==> config.mk <==
export PLATFORM = asap7
export DESIGN_NAME = maincontrol_flat
export DESIGN_NICKNAME = d
export VERILOG_FILES = /design/src/rtl/maincontrol_if.sv /design/src/rtl/maincontrol.sv /design/src/flat_wrapper.sv
export SDC_FILE = /design/constraint.sdc
export NUM_CORES = 1
export LEC_CHECK = 0
export BUFFER_PORTS_ARGS = -buffer_cell BUFx2_ASAP7_75t_R
export CELL_PAD_IN_SITES_DETAIL_PLACEMENT = 1
export CELL_PAD_IN_SITES_GLOBAL_PLACEMENT = 2
export CORE_AREA = 1.5 1.5 12.2 12.4
export CORNER = WC
export CTS_BUF_LIST = BUFx2_ASAP7_75t_R BUFx4_ASAP7_75t_R BUFx8_ASAP7_75t_R
export CTS_CLUSTER_SIZE = 25
export DETAILED_ROUTE_END_ITERATION = 7
export DIE_AREA = 0 0 13.7 13.9
export MAX_ROUTING_LAYER = M5
export PLACE_DENSITY = 0.9
export SYNTH_ARGS = -nofsm -noshare
export SYNTH_HDL_FRONTEND = slang
export SYNTH_SLANG_ARGS = --single-unit
==> constraint.sdc <==
# times in ps, capacitances in fF
create_clock -name clk -period 510 [get_ports clk]
set_input_delay 127.5 -clock clk [delete_from_list [all_inputs] [get_ports clk]]
set_output_delay 127.5 -clock clk [all_outputs]
set_load 0.5 [all_outputs]
==> src/rtl/maincontrol_if.sv <==
// Control bundle between the multicycle main controller and the datapath/alucontrol.
// The controller side uses the master modport; the datapath side uses slave.
interface maincontrol_if #(
   parameter int RETW = 32
);
   logic [5:0]      op;
   logic            zero;
   logic            memready;
   logic            memread;
   logic            memwrite;
   logic            irwrite;
   logic            iord;
   logic            alusrca;
   logic [1:0]      alusrcb;
   logic [1:0]      aluop;
   logic [1:0]      pcsource;
   logic            pcen;
   logic            regwrite;
   logic            regdst;
   logic            memtoreg;
   logic            illegal;
   logic [3:0]      state;
   logic [RETW-1:0] instret;

   modport master (
      input  op, zero, memready,
      output memread, memwrite, irwrite, iord, alusrca, alusrcb, aluop,
             pcsource, pcen, regwrite, regdst, memtoreg, illegal, state, instret
   );

   modport slave (
      output op, zero, memready,
      input  memread, memwrite, irwrite, iord, alusrca, alusrcb, aluop,
             pcsource, pcen, regwrite, regdst, memtoreg, illegal, state, instret
   );
endinterface

==> src/rtl/maincontrol.sv <==
// Multicycle MIPS main controller: fetch/decode/execute/memory/writeback sequencing,
// memready-stalled memory accesses and a retired-instruction counter.
module maincontrol #(
   parameter int RETW = 32
) (
   input  logic          clk,
   input  logic          reset,
   maincontrol_if.master bus
);
   typedef enum logic [3:0] {
      FETCH   = 4'd0,
      DECODE  = 4'd1,
      MEMADR  = 4'd2,
      MEMRD   = 4'd3,
      MEMWB   = 4'd4,
      MEMWR   = 4'd5,
      RTYPEEX = 4'd6,
      RTYPEWB = 4'd7,
      BEQEX   = 4'd8,
      JEX     = 4'd9,
      ADDIEX  = 4'd10,
      ADDIWB  = 4'd11
   } state_t;

   localparam logic [5:0] OP_RTYPE = 6'b000000;
   localparam logic [5:0] OP_LB    = 6'b100000;
   localparam logic [5:0] OP_SB    = 6'b101000;
   localparam logic [5:0] OP_BEQ   = 6'b000100;
   localparam logic [5:0] OP_J     = 6'b000010;
   localparam logic [5:0] OP_ADDI  = 6'b001000;

   state_t          state_q, state_d;
   logic [RETW-1:0] instret_q;
   logic            retire;
   logic            memread_c, memwrite_c, irwrite_c, pcen_c, regwrite_c, illegal_c;
   logic            iord_c, alusrca_c, regdst_c, memtoreg_c;
   logic [1:0]      alusrcb_c, aluop_c, pcsource_c;

   always_ff @(posedge clk) begin
      if (reset) begin
         state_q   <= FETCH;
         instret_q <= '0;
      end else begin
         state_q <= state_d;
         if (retire)
            instret_q <= instret_q + RETW'(1);
      end
   end

   always_comb begin
      state_d    = FETCH;
      retire     = 1'b0;
      memread_c  = 1'b0;
      memwrite_c = 1'b0;
      irwrite_c  = 1'b0;
      pcen_c     = 1'b0;
      regwrite_c = 1'b0;
      illegal_c  = 1'b0;
      iord_c     = 1'b0;
      alusrca_c  = 1'b0;
      regdst_c   = 1'b0;
      memtoreg_c = 1'b0;
      alusrcb_c  = 2'b00;
      aluop_c    = 2'b00;
      pcsource_c = 2'b00;
      case (state_q)
         FETCH: begin
            memread_c = 1'b1;
            alusrcb_c = 2'b01;
            irwrite_c = bus.memready;
            pcen_c    = bus.memready;
            state_d   = bus.memready ? DECODE : FETCH;
         end
         DECODE: begin
            alusrcb_c = 2'b11;
            case (bus.op)
               OP_LB, OP_SB: state_d = MEMADR;
               OP_RTYPE:     state_d = RTYPEEX;
               OP_BEQ:       state_d = BEQEX;
               OP_J:         state_d = JEX;
               OP_ADDI:      state_d = ADDIEX;
               default: begin
                  state_d   = FETCH;
                  illegal_c = 1'b1;
               end
            endcase
         end
         MEMADR: begin
            alusrca_c = 1'b1;
            alusrcb_c = 2'b10;
            if (bus.op == OP_LB)
               state_d = MEMRD;
            else if (bus.op == OP_SB)
               state_d = MEMWR;
         end
         MEMRD: begin
            memread_c = 1'b1;
            iord_c    = 1'b1;
            state_d   = bus.memready ? MEMWB : MEMRD;
         end
         MEMWB: begin
            regwrite_c = 1'b1;
            memtoreg_c = 1'b1;
            retire     = 1'b1;
         end
         MEMWR: begin
            memwrite_c = 1'b1;
            iord_c     = 1'b1;
            state_d    = bus.memready ? FETCH : MEMWR;
            retire     = bus.memready;
         end
         RTYPEEX: begin
            alusrca_c = 1'b1;
            aluop_c   = 2'b10;
            state_d   = RTYPEWB;
         end
         RTYPEWB: begin
            regwrite_c = 1'b1;
            regdst_c   = 1'b1;
            retire     = 1'b1;
         end
         BEQEX: begin
            alusrca_c  = 1'b1;
            aluop_c    = 2'b01;
            pcsource_c = 2'b01;
            pcen_c     = bus.zero;
            retire     = 1'b1;
         end
         JEX: begin
            pcsource_c = 2'b10;
            pcen_c     = 1'b1;
            retire     = 1'b1;
         end
         ADDIEX: begin
            alusrca_c = 1'b1;
            alusrcb_c = 2'b10;
            state_d   = ADDIWB;
         end
         ADDIWB: begin
            regwrite_c = 1'b1;
            retire     = 1'b1;
         end
         default: state_d = FETCH;
      endcase
   end

   // Strobes are gated by reset so an aborted memory access releases immediately.
   assign bus.memread  = memread_c  & ~reset;
   assign bus.memwrite = memwrite_c & ~reset;
   assign bus.irwrite  = irwrite_c  & ~reset;
   assign bus.pcen     = pcen_c     & ~reset;
   assign bus.regwrite = regwrite_c & ~reset;
   assign bus.illegal  = illegal_c  & ~reset;
   assign bus.iord     = iord_c;
   assign bus.alusrca  = alusrca_c;
   assign bus.alusrcb  = alusrcb_c;
   assign bus.aluop    = aluop_c;
   assign bus.pcsource = pcsource_c;
   assign bus.regdst   = regdst_c;
   assign bus.memtoreg = memtoreg_c;
   assign bus.state    = state_q;
   assign bus.instret  = instret_q;
endmodule

==> src/flat_wrapper.sv <==
// flat-port wrapper written by rule: the top's interface ports become plain ports
module maincontrol_flat 
#(
   parameter int RETW = 32
)
  (clk, reset, bus_op, bus_zero, bus_memready, bus_memread, bus_memwrite, bus_irwrite, bus_iord, bus_alusrca, bus_alusrcb, bus_aluop, bus_pcsource, bus_pcen, bus_regwrite, bus_regdst, bus_memtoreg, bus_illegal, bus_state, bus_instret);
  maincontrol_if #(.RETW(RETW)) bus_i ();
  input  logic clk;
  input  logic reset;
  input wire logic [$bits(bus_i.op)-1:0] bus_op;
  input wire logic [$bits(bus_i.zero)-1:0] bus_zero;
  input wire logic [$bits(bus_i.memready)-1:0] bus_memready;
  output wire logic [$bits(bus_i.memread)-1:0] bus_memread;
  output wire logic [$bits(bus_i.memwrite)-1:0] bus_memwrite;
  output wire logic [$bits(bus_i.irwrite)-1:0] bus_irwrite;
  output wire logic [$bits(bus_i.iord)-1:0] bus_iord;
  output wire logic [$bits(bus_i.alusrca)-1:0] bus_alusrca;
  output wire logic [$bits(bus_i.alusrcb)-1:0] bus_alusrcb;
  output wire logic [$bits(bus_i.aluop)-1:0] bus_aluop;
  output wire logic [$bits(bus_i.pcsource)-1:0] bus_pcsource;
  output wire logic [$bits(bus_i.pcen)-1:0] bus_pcen;
  output wire logic [$bits(bus_i.regwrite)-1:0] bus_regwrite;
  output wire logic [$bits(bus_i.regdst)-1:0] bus_regdst;
  output wire logic [$bits(bus_i.memtoreg)-1:0] bus_memtoreg;
  output wire logic [$bits(bus_i.illegal)-1:0] bus_illegal;
  output wire logic [$bits(bus_i.state)-1:0] bus_state;
  output wire logic [$bits(bus_i.instret)-1:0] bus_instret;
  assign bus_i.op = bus_op;
  assign bus_i.zero = bus_zero;
  assign bus_i.memready = bus_memready;
  assign bus_memread = bus_i.memread;
  assign bus_memwrite = bus_i.memwrite;
  assign bus_irwrite = bus_i.irwrite;
  assign bus_iord = bus_i.iord;
  assign bus_alusrca = bus_i.alusrca;
  assign bus_alusrcb = bus_i.alusrcb;
  assign bus_aluop = bus_i.aluop;
  assign bus_pcsource = bus_i.pcsource;
  assign bus_pcen = bus_i.pcen;
  assign bus_regwrite = bus_i.regwrite;
  assign bus_regdst = bus_i.regdst;
  assign bus_memtoreg = bus_i.memtoreg;
  assign bus_illegal = bus_i.illegal;
  assign bus_state = bus_i.state;
  assign bus_instret = bus_i.instret;
  maincontrol #(.RETW(RETW)) u_core (.clk(clk), .reset(reset), .bus(bus_i));
endmodule
After elaboration in Yosys (flattened, before gate mapping)
Cells that the tools add are included.
{"block": "totals", "input_bits": 10, "ram_bits": 0, "word_cells": 58, "n_memories": 0, "reg_bits": 36, "latchBits": 0, "output_inout_bits": 52, "mem_bits_ro": 0}
{"block": "op_classes", "bitwise_logic": 7, "mux": 22, "n_mul": 0, "magnitude_cmp": 0, "n_addsub": 1, "n_div": 0, "reduce_logical": 10, "shifts": 0, "eq_ne": 16}
{"op": "adder 32 x 1 -> 32 bit (second input constant)", "n": 1}
{"op": "one-hot mux 4 bit (7 select lines)", "n": 1}
{"op": "one-hot mux 4 bit (5 select lines)", "n": 1}
{"op": "equality test 4 x 3 -> 1 bit (second input constant)", "n": 4}
{"op": "equality test 4 bit (second input constant)", "n": 4}
{"op": "equality test 6 bit (second input constant)", "n": 2}
{"op": "2-to-1 mux 1 bit", "n": 11}
{"op": "2-to-1 mux 3 bit", "n": 3}
{"op": "equality test 4 x 2 -> 1 bit (second input constant)", "n": 2}
{"op": "one-hot mux 2 bit (2 select lines)", "n": 2}
{"op": "OR reduction 2 bit", "n": 4}
{"op": "AND 1 bit", "n": 6}
{"op": "equality test 6 x 2 -> 1 bit (second input constant)", "n": 1}
{"op": "equality test 6 x 3 -> 1 bit (second input constant)", "n": 1}
{"op": "equality test 6 x 4 -> 1 bit (second input constant)", "n": 1}
{"op": "logical NOT 6 bit", "n": 1}
{"op": "one-hot mux 2 bit (3 select lines)", "n": 1}
{"op": "OR reduction 6 bit", "n": 1}
{"op": "OR reduction 5 bit", "n": 1}
{"op": "equality test 4 x 1 -> 1 bit (second input constant)", "n": 1}
{"op": "logical NOT 4 bit", "n": 1}
{"op": "2-to-1 mux 4 bit", "n": 1}
{"op": "OR reduction 4 bit", "n": 1}
{"op": "one-hot mux 1 bit (3 select lines)", "n": 1}
{"op": "other kinds (3)", "n": 3}

Logic depth before layout (Yosys ltp)
Gate-level depths: netlist of run 1.
{"block": "logic_depth", "word_depth": 5, "ltp_mapped": 8, "ltp_nobuf": 5}

Least setup slack after synthesis of run 1
Ideal clock, no wire load.
{"block": "synth_timing", "path_type": "reg-to-reg", "start": "register u_core.instret_q[2] (netlist: u_core.bus.instret[2])", "end": "register u_core.instret_q[18] (netlist: u_core.bus.instret[18])", "path_stages_with_launch": 7, "arrival_time_ps": 421.2, "required_time_ps": 480.1, "setup_ps": 29.9, "path_slack_ps": 58.9, "n_path_buf": 1, "period_less_slack_ps": 451.1, "cell_sequence": "DFFHQNx1 -> OR4x2 -> OR3x2 -> OR3x1 -> BUFx6f -> OR5x1 -> AOI21x1"}
{"block": "synth_via", "elab_chain_cells": 1}
{"item": "start: declaration", "line": "maincontrol.sv:33", "text": "logic [RETW-1:0] instret_q;"}
{"item": "start signal: assignment", "line": "maincontrol.sv:46", "text": "instret_q <= instret_q + RETW'(1);"}
{"item": "adder 32 x 1 -> 32 bit", "line": "maincontrol.sv:46"}
Every way passes these cells.
A chain may end at the register's enable or synchronous reset.

Final worst setup path of run 1
{"block": "layout_timing", "start": "register u_core.state_q[0] (netlist: u_core.bus.state[0])", "end": "output port bus_regwrite"}
{"block": "layout_via", "elab_chain_cells": 4, "elab_cells_between_ends": 6, "cone_classes": "eq/ne (3); mux (1); bitwise (1); reduce/logical (1)"}
{"item": "start: declaration", "line": "maincontrol.sv:32", "text": "state_t state_q, state_d;"}
{"item": "start signal: assignment", "line": "maincontrol.sv:44", "text": "state_q <= state_d;"}
{"item": "equality test 4 bit / equality test 4 x 3 -> 1 bit (equally long branches)", "line": "maincontrol.sv:66", "text": "case (state_q)"}
{"item": "OR reduction 3 bit (no line) *"}
{"item": "2-to-1 mux 1 bit *", "line": "maincontrol.sv:66"}
{"item": "AND 1 bit *", "line": "maincontrol.sv:152", "text": "assign bus.regwrite = regwrite_c & ~reset;"}
{"item": "end: declaration", "line": "flat_wrapper.sv:22", "text": "output wire logic [$bits(bus_i.regwrite)-1:0] bus_regwrite;"}
Every way passes the cells marked *; elsewhere a longest branch is shown, timed or not.

==> results of run 1 <==
-- flip-flops by register name, indices dropped and copies added, names as in the netlist --
register	count
u_core.bus.instret	32
u_core.bus.state	4
-- through the flow --
step	power [mW]	hold slack, ps
3_5_place_dp	0.0792	106
6_report	0.125	90.8
3_3_place_gp	0.0790	105
5_1_grt	0.128	89.8
4_1_cts	0.125	89.7
2_1_floorplan	0.0759	103
-- logic make-up after synthesis --
family | count (synthesis) | synth area share (%)
buffers and inverters | 74 | 10.7
xor gates and xnor gates | 5 | 2.07
and+or+nand+nor | 157 | 39.5
DFF | 36 | 27.1
AOI/OAI and AO/OA | 64 | 20.5
-- timing repair --
item                                    CTS  global route
setup buffers                             7             0
pin swaps                                 1             0
endpoints found under the setup margin    6             5
hold buffers                              0             0
resized for setup                         6             5
-- synth_stat cells --
library cell	count	share of area, %
INVx1_ASAP7_75t_R	46	5.2
DFFHQNx1_ASAP7_75t_R	36	27
OR3x1_ASAP7_75t_R	29	6.6
AND3x1_ASAP7_75t_R	23	5.2
BUFx2_ASAP7_75t_R	23	4.3
OA21x2_ASAP7_75t_R	21	5.5
NOR2x1_ASAP7_75t_R	17	3.8
OR4x1_ASAP7_75t_R	16	4.2
AND4x1_ASAP7_75t_R	13	3.4
NAND2x1_ASAP7_75t_R	11	2.5
AO21x1_ASAP7_75t_R	10	2.3
OR5x1_ASAP7_75t_R	10	3.0
AND2x2_ASAP7_75t_R	9	2.0
OAI21x1_ASAP7_75t_R	9	2.7
OA31x2_ASAP7_75t_R	8	4.5
OR2x2_ASAP7_75t_R	8	1.8
AND5x1_ASAP7_75t_R	7	2.1
OA211x2_ASAP7_75t_R	6	1.8
AOI21x1_ASAP7_75t_R	5	1.5
NOR3x1_ASAP7_75t_R	5	2.1
XNOR2x2_ASAP7_75t_R	4	1.7
BUFx3_ASAP7_75t_R	3	0.68
OR2x4_ASAP7_75t_R	3	0.90
OR4x2_ASAP7_75t_R	3	0.90
AO31x2_ASAP7_75t_R	2	1.2
AO32x1_ASAP7_75t_R	2	0.60
OR5x2_ASAP7_75t_R	2	0.68
AO221x1_ASAP7_75t_R	1	0.38
BUFx6f_ASAP7_75t_R	1	0.38
INVx2_ASAP7_75t_R	1	0.15
OR3x2_ASAP7_75t_R	1	0.26
XOR2x2_ASAP7_75t_R	1	0.41
-- layer usage --
layer / share of wire, % / vias to the layer above / track usage, %
M4: 5.9 / 39 / 1.99
M5: 3.8 / 0 / 1.67
M2: 40 / 1797 / 13.3
M3: 50 / 148 / 12.9
M7: 0 / - / -
M1: - / 1326 / -
M6: 0 / 0 / -
-- power by group through the flow --
stage	Clock (mW)	Combinational [mW]	Sequential, mW
after detailed placement	0	0.0107	0.0685
after CTS	0.0480	0.0110	0.0659
after global routing	0.0503	0.0116	0.0658
final	0.0476	0.0111	0.0659
after floorplan	0	0.00749	0.0684
after global placement	0	0.0105	0.0685
-- tightest hold or removal path: cells and delay by family --
family | cells | cell delay (ps)
AOI/OAI and AO/OA | 1 | 14
and+or+nand+nor | 1 | 28
buffers and inverters | 1 | 26
-- layout make-up --
| class | instances | area (um2) | area share (%) |
|---|---|---|---|
| clock buffer | 7 | 0.860 | 1.86 |
| clock inverter | 1 | 0.0729 | 0.158 |
| inverter | 47 | 2.11 | 4.58 |
| multi-input combinational | 226 | 24.0 | 52.1 |
| sequential | 36 | 10.5 | 22.8 |
| tap | 78 | 2.27 | 4.93 |
| timing repair buffer | 84 | 6.28 | 13.6 |
-- worst min path at each step --
stage	start	to	slack, ps	cells after the start
after floorplan	u_core.bus.instret[31]$_SDFFE_PP0P_	u_core.bus.instret[31]$_SDFFE_PP0P_	103	3
after CTS	bus_op[4]	u_core.bus.state[1]$_SDFF_PP0_	90	3
final	bus_op[4]	u_core.bus.state[1]$_SDFF_PP0_	91	3
after global placement	u_core.bus.instret[31]$_SDFFE_PP0P_	u_core.bus.instret[31]$_SDFFE_PP0P_	105	3
after global routing	bus_op[4]	u_core.bus.state[1]$_SDFF_PP0_	90	3
after detailed placement	u_core.bus.instret[31]$_SDFFE_PP0P_	u_core.bus.instret[31]$_SDFFE_PP0P_	106	3
==> impl_metrics.ini, run 1 <==
[cells_and_area]
area_delta_synth_final_pct = 19.3
postLayoutCellArea_um2 = 46.2
final_layout_size_suffix_gt1_share_pct = 41.4
stdcell_count = 479
design.final.nets = 410
layout.cells.most_common = BUFx2_ASAP7_75t_R
postLayoutCoreUtil_pct = 41.2
insertedDiodeCount = 0
fillCellCount = 752
commonest_cells_after_routing_fill_and_taps_aside = BUFx2_ASAP7_75t_R, INVx1_ASAP7_75t_R, DFFHQNx1_ASAP7_75t_R, OR3x1_ASAP7_75t_R, AND3x1_ASAP7_75t_R

[power_and_ir_drop]
pwr-share-comb_pct = 8.9
power.share.clock_pct = 38.2
switching_fraction_of_total_power_pct = 23.1
ir_drop_mv = 1.54
sequential_fraction_of_design_power_pct = 52.9
cell_internal_power_mw = 0.0951
cellPowerDensity_nw_per_um2 = 2700
power_switching_mw = 0.0288
leakage_nw = 636

[logic_synthesis]
synth_cells = 336
mappedNetlistNets = 346
yosysWarningCount = 1
library_cells_used_by_synthesis = 32
ys_seq_elements = 36
synthesis.area_um2 = 38.7
syn_area_per_cell_um2 = 0.115
synth_seq_area_share_pct = 27.1

[clocking]
clk_root_buffer_cell = BUFx4_ASAP7_75t_R
clock_tree.buffer_depth = 2
cts_tree = done
worst_skew_pair.late_latency_ps = 81
cts-buffers-inserted = 5
clk_pin_slew_ps = 34
cts.htree.levels = 2
tritoncts_num_sinks = 36

[grt]
grt_max_degree = 30
grt_pass1_vias = 3241
grt.total_usage_pct = 8.03
first_pass_grt_wire_length_um = 1560
overflow_left_after_global_routing = 0

[die]
fp.coreArea_um2 = 112
die-width_um = 13.7
initial_core_util_pct = 34.5
dieArea_um2 = 190
floorplan.die.height_um = 13.9
num_io_pins = 62
floorplan.rows = 39

[worst_setup_path]
critPathMaxFanout = 17
endpoint_kind = output port
crit_required_ps = 383
critical_path.slowest_cell = DFFHQNx1_ASAP7_75t_R
cpLargestDelayFamily = flip-flops
reg2reg_depth = 5
crit_path_max_incr_delay_ps = 95
critical_path.reg2reg.startpoint = u_core.bus.instret[10]$_SDFFE_PP0P_
arrival_ps = 371
crit-reg2reg-capture = u_core.bus.instret[31]$_SDFFE_PP0P_
cp-startpoint = u_core.bus.state[0]$_SDFF_PP0_
critPathBufInv = 2
critical_path.cell_chain = BUFx6f > XNOR2x2 > AND3x1 > OA21x2 > BUFx2
crit_path_end = bus_regwrite
critPathKind = register to output port
critical_path_cell_count = 5
rrSetupSlack_ps = 48
worst_setup_path_start_kind = register

[drt]
wl_per_cell_um = 2.06
dr_wl_m4_um = 58
drt_first_pass_iters = 3
dr_total_vias = 3310
vias_per_cell = 6.91
remaining_drc_errors = 0
m2_length_um = 396
drt_iter0_drc = 72
route.final.wire_length_um = 988
m3RoutedLength_um = 495
final_antenna_net_count = 0

[timing]
finalHoldViolations = 0
rsz_0062_raised_after_global_routing = yes
fmax_ghz = 2.00
timing.max_slew.rel_slack_pct = 49.6
min_period_ps = 499
final.setup.worst_slack_ps = 11.1
setup_violations = 0
final.setup_skew_ps = 5.58
worst_slew_pin_slew_ps = 161
final_min_period_over_clock_period_pct = 97.8
slew_violations = 0
setup_tns_ps = 0

[place]
hpwlAfterDp_um = 772
gp_congestion = 0.540
buffer_ports.inserted = 61
numPlacedInstances = 464
place_worst_setup_slack_ps = 40.4
place_area_um2 = 44.6

[flow_run]
timing.max_cap.violations = 0

[outcome]
run_status = finished clean

[worst_hold_path]
timing.hold.worst.class = input pin to register
No activity file was read; power rests on OpenSTA's default activity.
==> run 2, diff against run 1 <==
--- a/config.mk
+++ b/config.mk
@@ -8,14 +8,15 @@
 export BUFFER_PORTS_ARGS = -buffer_cell BUFx2_ASAP7_75t_R
 export CELL_PAD_IN_SITES_DETAIL_PLACEMENT = 1
 export CELL_PAD_IN_SITES_GLOBAL_PLACEMENT = 2
-export CORE_AREA = 1.5 1.5 12.2 12.4
+export CORE_AREA = 1.5 1.5 12.6 12.8
 export CORNER = WC
 export CTS_BUF_LIST = BUFx2_ASAP7_75t_R BUFx4_ASAP7_75t_R BUFx8_ASAP7_75t_R
 export CTS_CLUSTER_SIZE = 25
 export DETAILED_ROUTE_END_ITERATION = 7
-export DIE_AREA = 0 0 13.7 13.9
+export DIE_AREA = 0 0 14.1 14.3
 export MAX_ROUTING_LAYER = M5
-export PLACE_DENSITY = 0.9
+export PLACE_DENSITY = 0.88
+export SLEW_MARGIN = 5
 export SYNTH_ARGS = -nofsm -noshare
 export SYNTH_HDL_FRONTEND = slang
 export SYNTH_SLANG_ARGS = --single-unit
==> constraint.sdc (replaced) <==
# times in ps, capacitances in fF
create_clock -name clk -period 430 [get_ports clk]
set_input_delay 107.5 -clock clk [delete_from_list [all_inputs] [get_ports clk]]
set_output_delay 107.5 -clock clk [all_outputs]
set_load 0.5 [all_outputs]
==> impl_metrics.ini, run 2 (synthesis gave the netlist of run 1 again) <==
[cells_and_area]
design.final.nets = 497
area_delta_synth_final_pct = 44.3
stdcell_count = 570
largest_register_ff_count = 32
postLayoutCoreUtil_pct = 45.6
postLayoutCellArea_um2 = 55.8
layout.cells.most_common = BUFx2_ASAP7_75t_R
final_layout_size_suffix_gt1_share_pct = 53.1
insertedDiodeCount = 0
commonest_cells_after_routing_fill_and_taps_aside = BUFx2_ASAP7_75t_R, INVx1_ASAP7_75t_R, DFFHQNx1_ASAP7_75t_R, BUFx3_ASAP7_75t_R, OR3x1_ASAP7_75t_R

[timing]
timing.max_slew.rel_slack_pct = 62.5
whs_ps = 95.5
min_period_ps = 486
setup_tns_ps = -1215
final.setup_skew_ps = 4.02
worst_slew_pin_slew_ps = 120
fmax_ghz = 2.06
final.setup.worst_slack_ps = -55.9
slew_violations = 0
finalHoldViolations = 0
rsz_0062_raised_after_global_routing = yes
final_min_period_over_clock_period_pct = 113
setup_violations = 44

[die]
fp.coreArea_um2 = 123
die-width_um = 14.1
floorplan.rows = 41
dieArea_um2 = 202
initial_core_util_pct = 31.6
num_io_pins = 62
floorplan.die.height_um = 14.3

[worst_setup_path]
critical_path_cell_count = 5
critPathMaxFanout = 5
crit_path_max_incr_delay_ps = 110
critical_path.slowest_cell = DFFHQNx1_ASAP7_75t_R
endpoint_kind = output port
arrival_ps = 378
critical_path.cell_chain = BUFx6f > XNOR2x2 > AND3x1 > OA21x2 > BUFx3
crit_required_ps = 323
rrSetupSlack_ps = -51
cpLargestDelayFamily = flip-flops
critPathKind = register to output port
critPathBufInv = 2
worst_setup_path_start_kind = register
reg2reg_depth = 9

[outcome]
violations = setup timing
run_status = finished, violations left

[clocking]
clock_tree.buffer_depth = 2
clk_pin_slew_ps = 33
cts-buffers-inserted = 5
worst_skew_pair.late_latency_ps = 80
tritoncts_num_sinks = 36
cts.htree.levels = 2
clk_root_buffer_cell = BUFx4_ASAP7_75t_R
cts_tree = done
postCtsHoldBufs = 0

[drt]
vias_per_cell = 6.85
remaining_drc_errors = 0
wl_per_cell_um = 2.26
drt_iter0_drc = 62
route.final.wire_length_um = 1290
final_antenna_net_count = 0
drt_first_pass_iters = 4
dr_total_vias = 3904

[grt]
grt.total_usage_pct = 9.00
first_pass_grt_wire_length_um = 1840
overflow_left_after_global_routing = 0
grt_max_degree = 28
grt_pass1_vias = 3665

[place]
numPlacedInstances = 510
place_area_um2 = 48.0
gp_congestion = 0.567
buffer_ports.inserted = 61
place_worst_setup_slack_ps = 3.58
hpwlAfterDp_um = 839

[power_and_ir_drop]
cellPowerDensity_nw_per_um2 = 2650
leakage_nw = 910
power_mw = 0.148
ir_drop_mv = 1.69

[worst_hold_path]
worst_hold_path.num_cells = 4
timing.hold.worst.class = input pin to register

[flow_run]
timing.max_cap.violations = 0
run 2: changes by cell type in the layout (fill, tap and decap cells not counted), moves of 3 or more:
cell                previous run  this run
BUFx2_ASAP7_75t_R             79       117
BUFx3_ASAP7_75t_R              3        32
BUFx6f_ASAP7_75t_R             1        20
AND2x2_ASAP7_75t_R             9         5
AND2x4_ASAP7_75t_R             0         4
AND5x1_ASAP7_75t_R             7         4
AND5x2_ASAP7_75t_R             0         3
run 2: final timing paths:
path | to | startpoint
setup / recovery | bus_regwrite | u_core.bus.state[1]$_SDFF_PP0_
hold / removal | u_core.bus.state[1]$_SDFF_PP0_ | bus_op[4]
setup reg to reg | u_core.bus.instret[0]$_SDFFE_PP0P_ | u_core.bus.state[1]$_SDFF_PP0_
hold reg to reg | u_core.bus.instret[31]$_SDFFE_PP0P_ | u_core.bus.instret[31]$_SDFFE_PP0P_
run 2: report_power, final:
part / total, mW / internal (mW) / leakage [nW] / switching, mW
clock network: 0.0529 / 0.0260 / 13.4 / 0.0269
registers: 0.0781 / 0.0779 / 90.3 / 0.000168
logic: 0.0170 / 0.00800 / 807 / 0.00818
run 2: what timing repair did:
action	CTS	global route
resized for setup	51	37
setup buffers	26	21
setup endpoints to repair	17	48
cloned	2	5
pin swaps	23	33
run 2: worst register-to-register path: cells and delay by family, from the launching register on:
kind                      cells  stage delay [ps]
xor gates and xnor gates      1               43
buffers and inverters         5              149
DFF                           1              110
and+or+nand+nor               3              161
run 2: layout make-up:
class | instances | area, um2
clock buffers | 8 | 0.831
fillers | 848 | 66.7
inverters | 47 | 2.14
multi-input cells | 226 | 25.1
flip-flops and latches | 36 | 10.5
well taps | 82 | 2.39
repair buffers | 171 | 14.9
run 2: routing by layer:
layer | part of all wire (%) | global-route usage, % | vias to the layer above | wire [um]
M1 | - | - | 1500 | -
M2 | 36 | 14.5 | 2123 | 466
M3 | 53 | 15.1 | 236 | 679
M4 | 8.2 | 2.37 | 45 | 106
M5 | 2.6 | 1.38 | 0 | 34
M6 | 0 | - | 0 | 0
M7 | 0 | - | - | 0
==> run 3, diff against run 2 <==
--- a/config.mk
+++ b/config.mk
@@ -8,12 +8,12 @@
 export BUFFER_PORTS_ARGS = -buffer_cell BUFx2_ASAP7_75t_R
 export CELL_PAD_IN_SITES_DETAIL_PLACEMENT = 1
 export CELL_PAD_IN_SITES_GLOBAL_PLACEMENT = 2
-export CORE_AREA = 1.5 1.5 12.6 12.8
+export CORE_AREA = 1.5 1.5 9.4 17.4
 export CORNER = WC
 export CTS_BUF_LIST = BUFx2_ASAP7_75t_R BUFx4_ASAP7_75t_R BUFx8_ASAP7_75t_R
 export CTS_CLUSTER_SIZE = 25
 export DETAILED_ROUTE_END_ITERATION = 7
-export DIE_AREA = 0 0 14.1 14.3
+export DIE_AREA = 0 0 10.9 18.9
 export MAX_ROUTING_LAYER = M5
 export PLACE_DENSITY = 0.88
 export SLEW_MARGIN = 5
==> impl_metrics.ini, run 3 (synthesis gave the netlist of run 1 again) <==
[worst_setup_path]
crit-reg2reg-capture = u_core.bus.instret[18]$_SDFFE_PP0P_
critical_path.reg2reg.startpoint = u_core.bus.state[1]$_SDFF_PP0_
cp-startpoint = u_core.bus.state[3]$_SDFF_PP0_
rrSetupSlack_ps = -30
endpoint_kind = output port
worst_setup_path_start_kind = register
crit_path_end = bus_irwrite
arrival_ps = 369
critPathKind = register to output port
reg2reg_depth = 8
crit_required_ps = 323
critPathMaxFanout = 7

[drt]
remaining_drc_errors = 0
drt_first_pass_iters = 2
final_antenna_net_count = 0
dr_total_vias = 3804
route.final.wire_length_um = 1290
wl_per_cell_um = 2.15
drt_iter0_drc = 66
vias_per_cell = 6.33

[place]
place_area_um2 = 49.1
numPlacedInstances = 544
buffer_ports.inserted = 61
hpwlAfterDp_um = 948
gp_congestion = 0.611

[die]
num_io_pins = 62
floorplan.rows = 58
initial_core_util_pct = 31.3
die-width_um = 10.9
fp.coreArea_um2 = 123
dieArea_um2 = 206
floorplan.die.height_um = 18.9

[power_and_ir_drop]
cellPowerDensity_nw_per_um2 = 2620
leakage_nw = 908
ir_drop_mv = 0.973

[timing]
worst_slew_pin_slew_ps = 127
finalHoldViolations = 0
final.setup_skew_ps = 4.65
whs_ps = 90.3
final_min_period_over_clock_period_pct = 111
setup_violations = 39
final.setup.worst_slack_ps = -46.8
fmax_ghz = 2.10
timing.max_slew.rel_slack_pct = 60.4
min_period_ps = 477
slew_violations = 0
rsz_0062_raised_after_global_routing = yes

[cells_and_area]
layout.cells.most_common = BUFx2_ASAP7_75t_R
insertedDiodeCount = 0
commonest_cells_after_routing_fill_and_taps_aside = BUFx2_ASAP7_75t_R, INVx1_ASAP7_75t_R, DFFHQNx1_ASAP7_75t_R, OR3x1_ASAP7_75t_R, BUFx3_ASAP7_75t_R
stdcell_count = 601
final_layout_size_suffix_gt1_share_pct = 52.4
largest_register_ff_count = 32
fillCellCount = 856
area_delta_synth_final_pct = 46.4
postLayoutCellArea_um2 = 56.6
design.final.nets = 494

[grt]
grt_pass1_vias = 3732
grt_max_degree = 20
grt.total_usage_pct = 9.19
overflow_left_after_global_routing = 0
first_pass_grt_wire_length_um = 1870

[flow_run]
timing.max_cap.violations = 0

[worst_hold_path]
timing.hold.worst.class = input pin to register
start_point_of_the_worst_hold_path = bus_op[4]

[clocking]
worst_skew_pair.late_latency_ps = 81
cts_tree = done
clk_pin_slew_ps = 35
clk_root_buffer_cell = BUFx4_ASAP7_75t_R
tritoncts_num_sinks = 36
cts.htree.levels = 2
clock_tree.buffer_depth = 2
cts-buffers-inserted = 5

[outcome]
run_status = finished, violations left
violations = setup timing
==> run 3: cell type report <==
class,count,area (um2),area share (%)
multi-input combinational,226,24.8,43.8
timing repair buffer,168,15.0,26.4
sequential,36,10.5,18.5
tap,116,3.38,5.97
inverter,47,2.16,3.81
clock buffer,8,0.831,1.47
==> run 3: through the flow <==
stage                     setup TNS (ps)  utilization, %  power, mW  setup WS, ps
after CTS                           -437            42.6      0.147         -42.0
final                               -751            45.9      0.149         -46.8
after global routing               -1098            45.9      0.151         -59.4
after floorplan                    -12.1               -     0.0900         -8.68
after global placement                 0            39.7     0.0950          9.09
after detailed placement               0            39.7     0.0952          6.66
==> run 3: critical path: stages (launching register included) <==
cell and delay (ps):
DFFHQNx1_ASAP7_75t_R 98, INVx2_ASAP7_75t_R 37, BUFx6f_ASAP7_75t_R 35, OR4x1_ASAP7_75t_R 67, NOR2x1_ASAP7_75t_R 20, BUFx3_ASAP7_75t_R 29
==> run 3: per-layer routing <==
metal	vias to the layer above	part of all wire, %	global-route usage (%)	wire length, um
M7	-	0	-	0
M5	0	3.6	2.21	47
M3	182	61	18.5	789
M1	1494	-	-	-
M2	2086	30	10.9	385
M6	0	0	-	0
M4	42	5.4	1.69	70
==> run 3: what timing repair did <==
action / CTS / global route
setup endpoints to repair: 16 / 35
resized for setup: 42 / 53
setup buffers: 22 / 25
pin swaps: 14 / 17
hold buffers: 0 / 0
gates cloned: 1 / 4
==> run 3: worst min-delay path by stage <==
stage	endpoint	slack, ps	cells after the start
after floorplan	u_core.bus.instret[31]$_SDFFE_PP0P_	103	3
after global placement	u_core.bus.instret[31]$_SDFFE_PP0P_	105	3
after detailed placement	u_core.bus.instret[31]$_SDFFE_PP0P_	110	3
after CTS	u_core.bus.state[1]$_SDFF_PP0_	88	4
after global routing	u_core.bus.state[1]$_SDFF_PP0_	90	4
final	u_core.bus.state[1]$_SDFF_PP0_	90	4
==> run 3: power breakdown <==
group	internal [mW]	leakage, nW	total [mW]	switching (mW)
Clock	0.0260	13.4	0.0530	0.0269
Combinational	0.00823	804	0.0174	0.00839
Sequential	0.0779	90.3	0.0781	0.000163
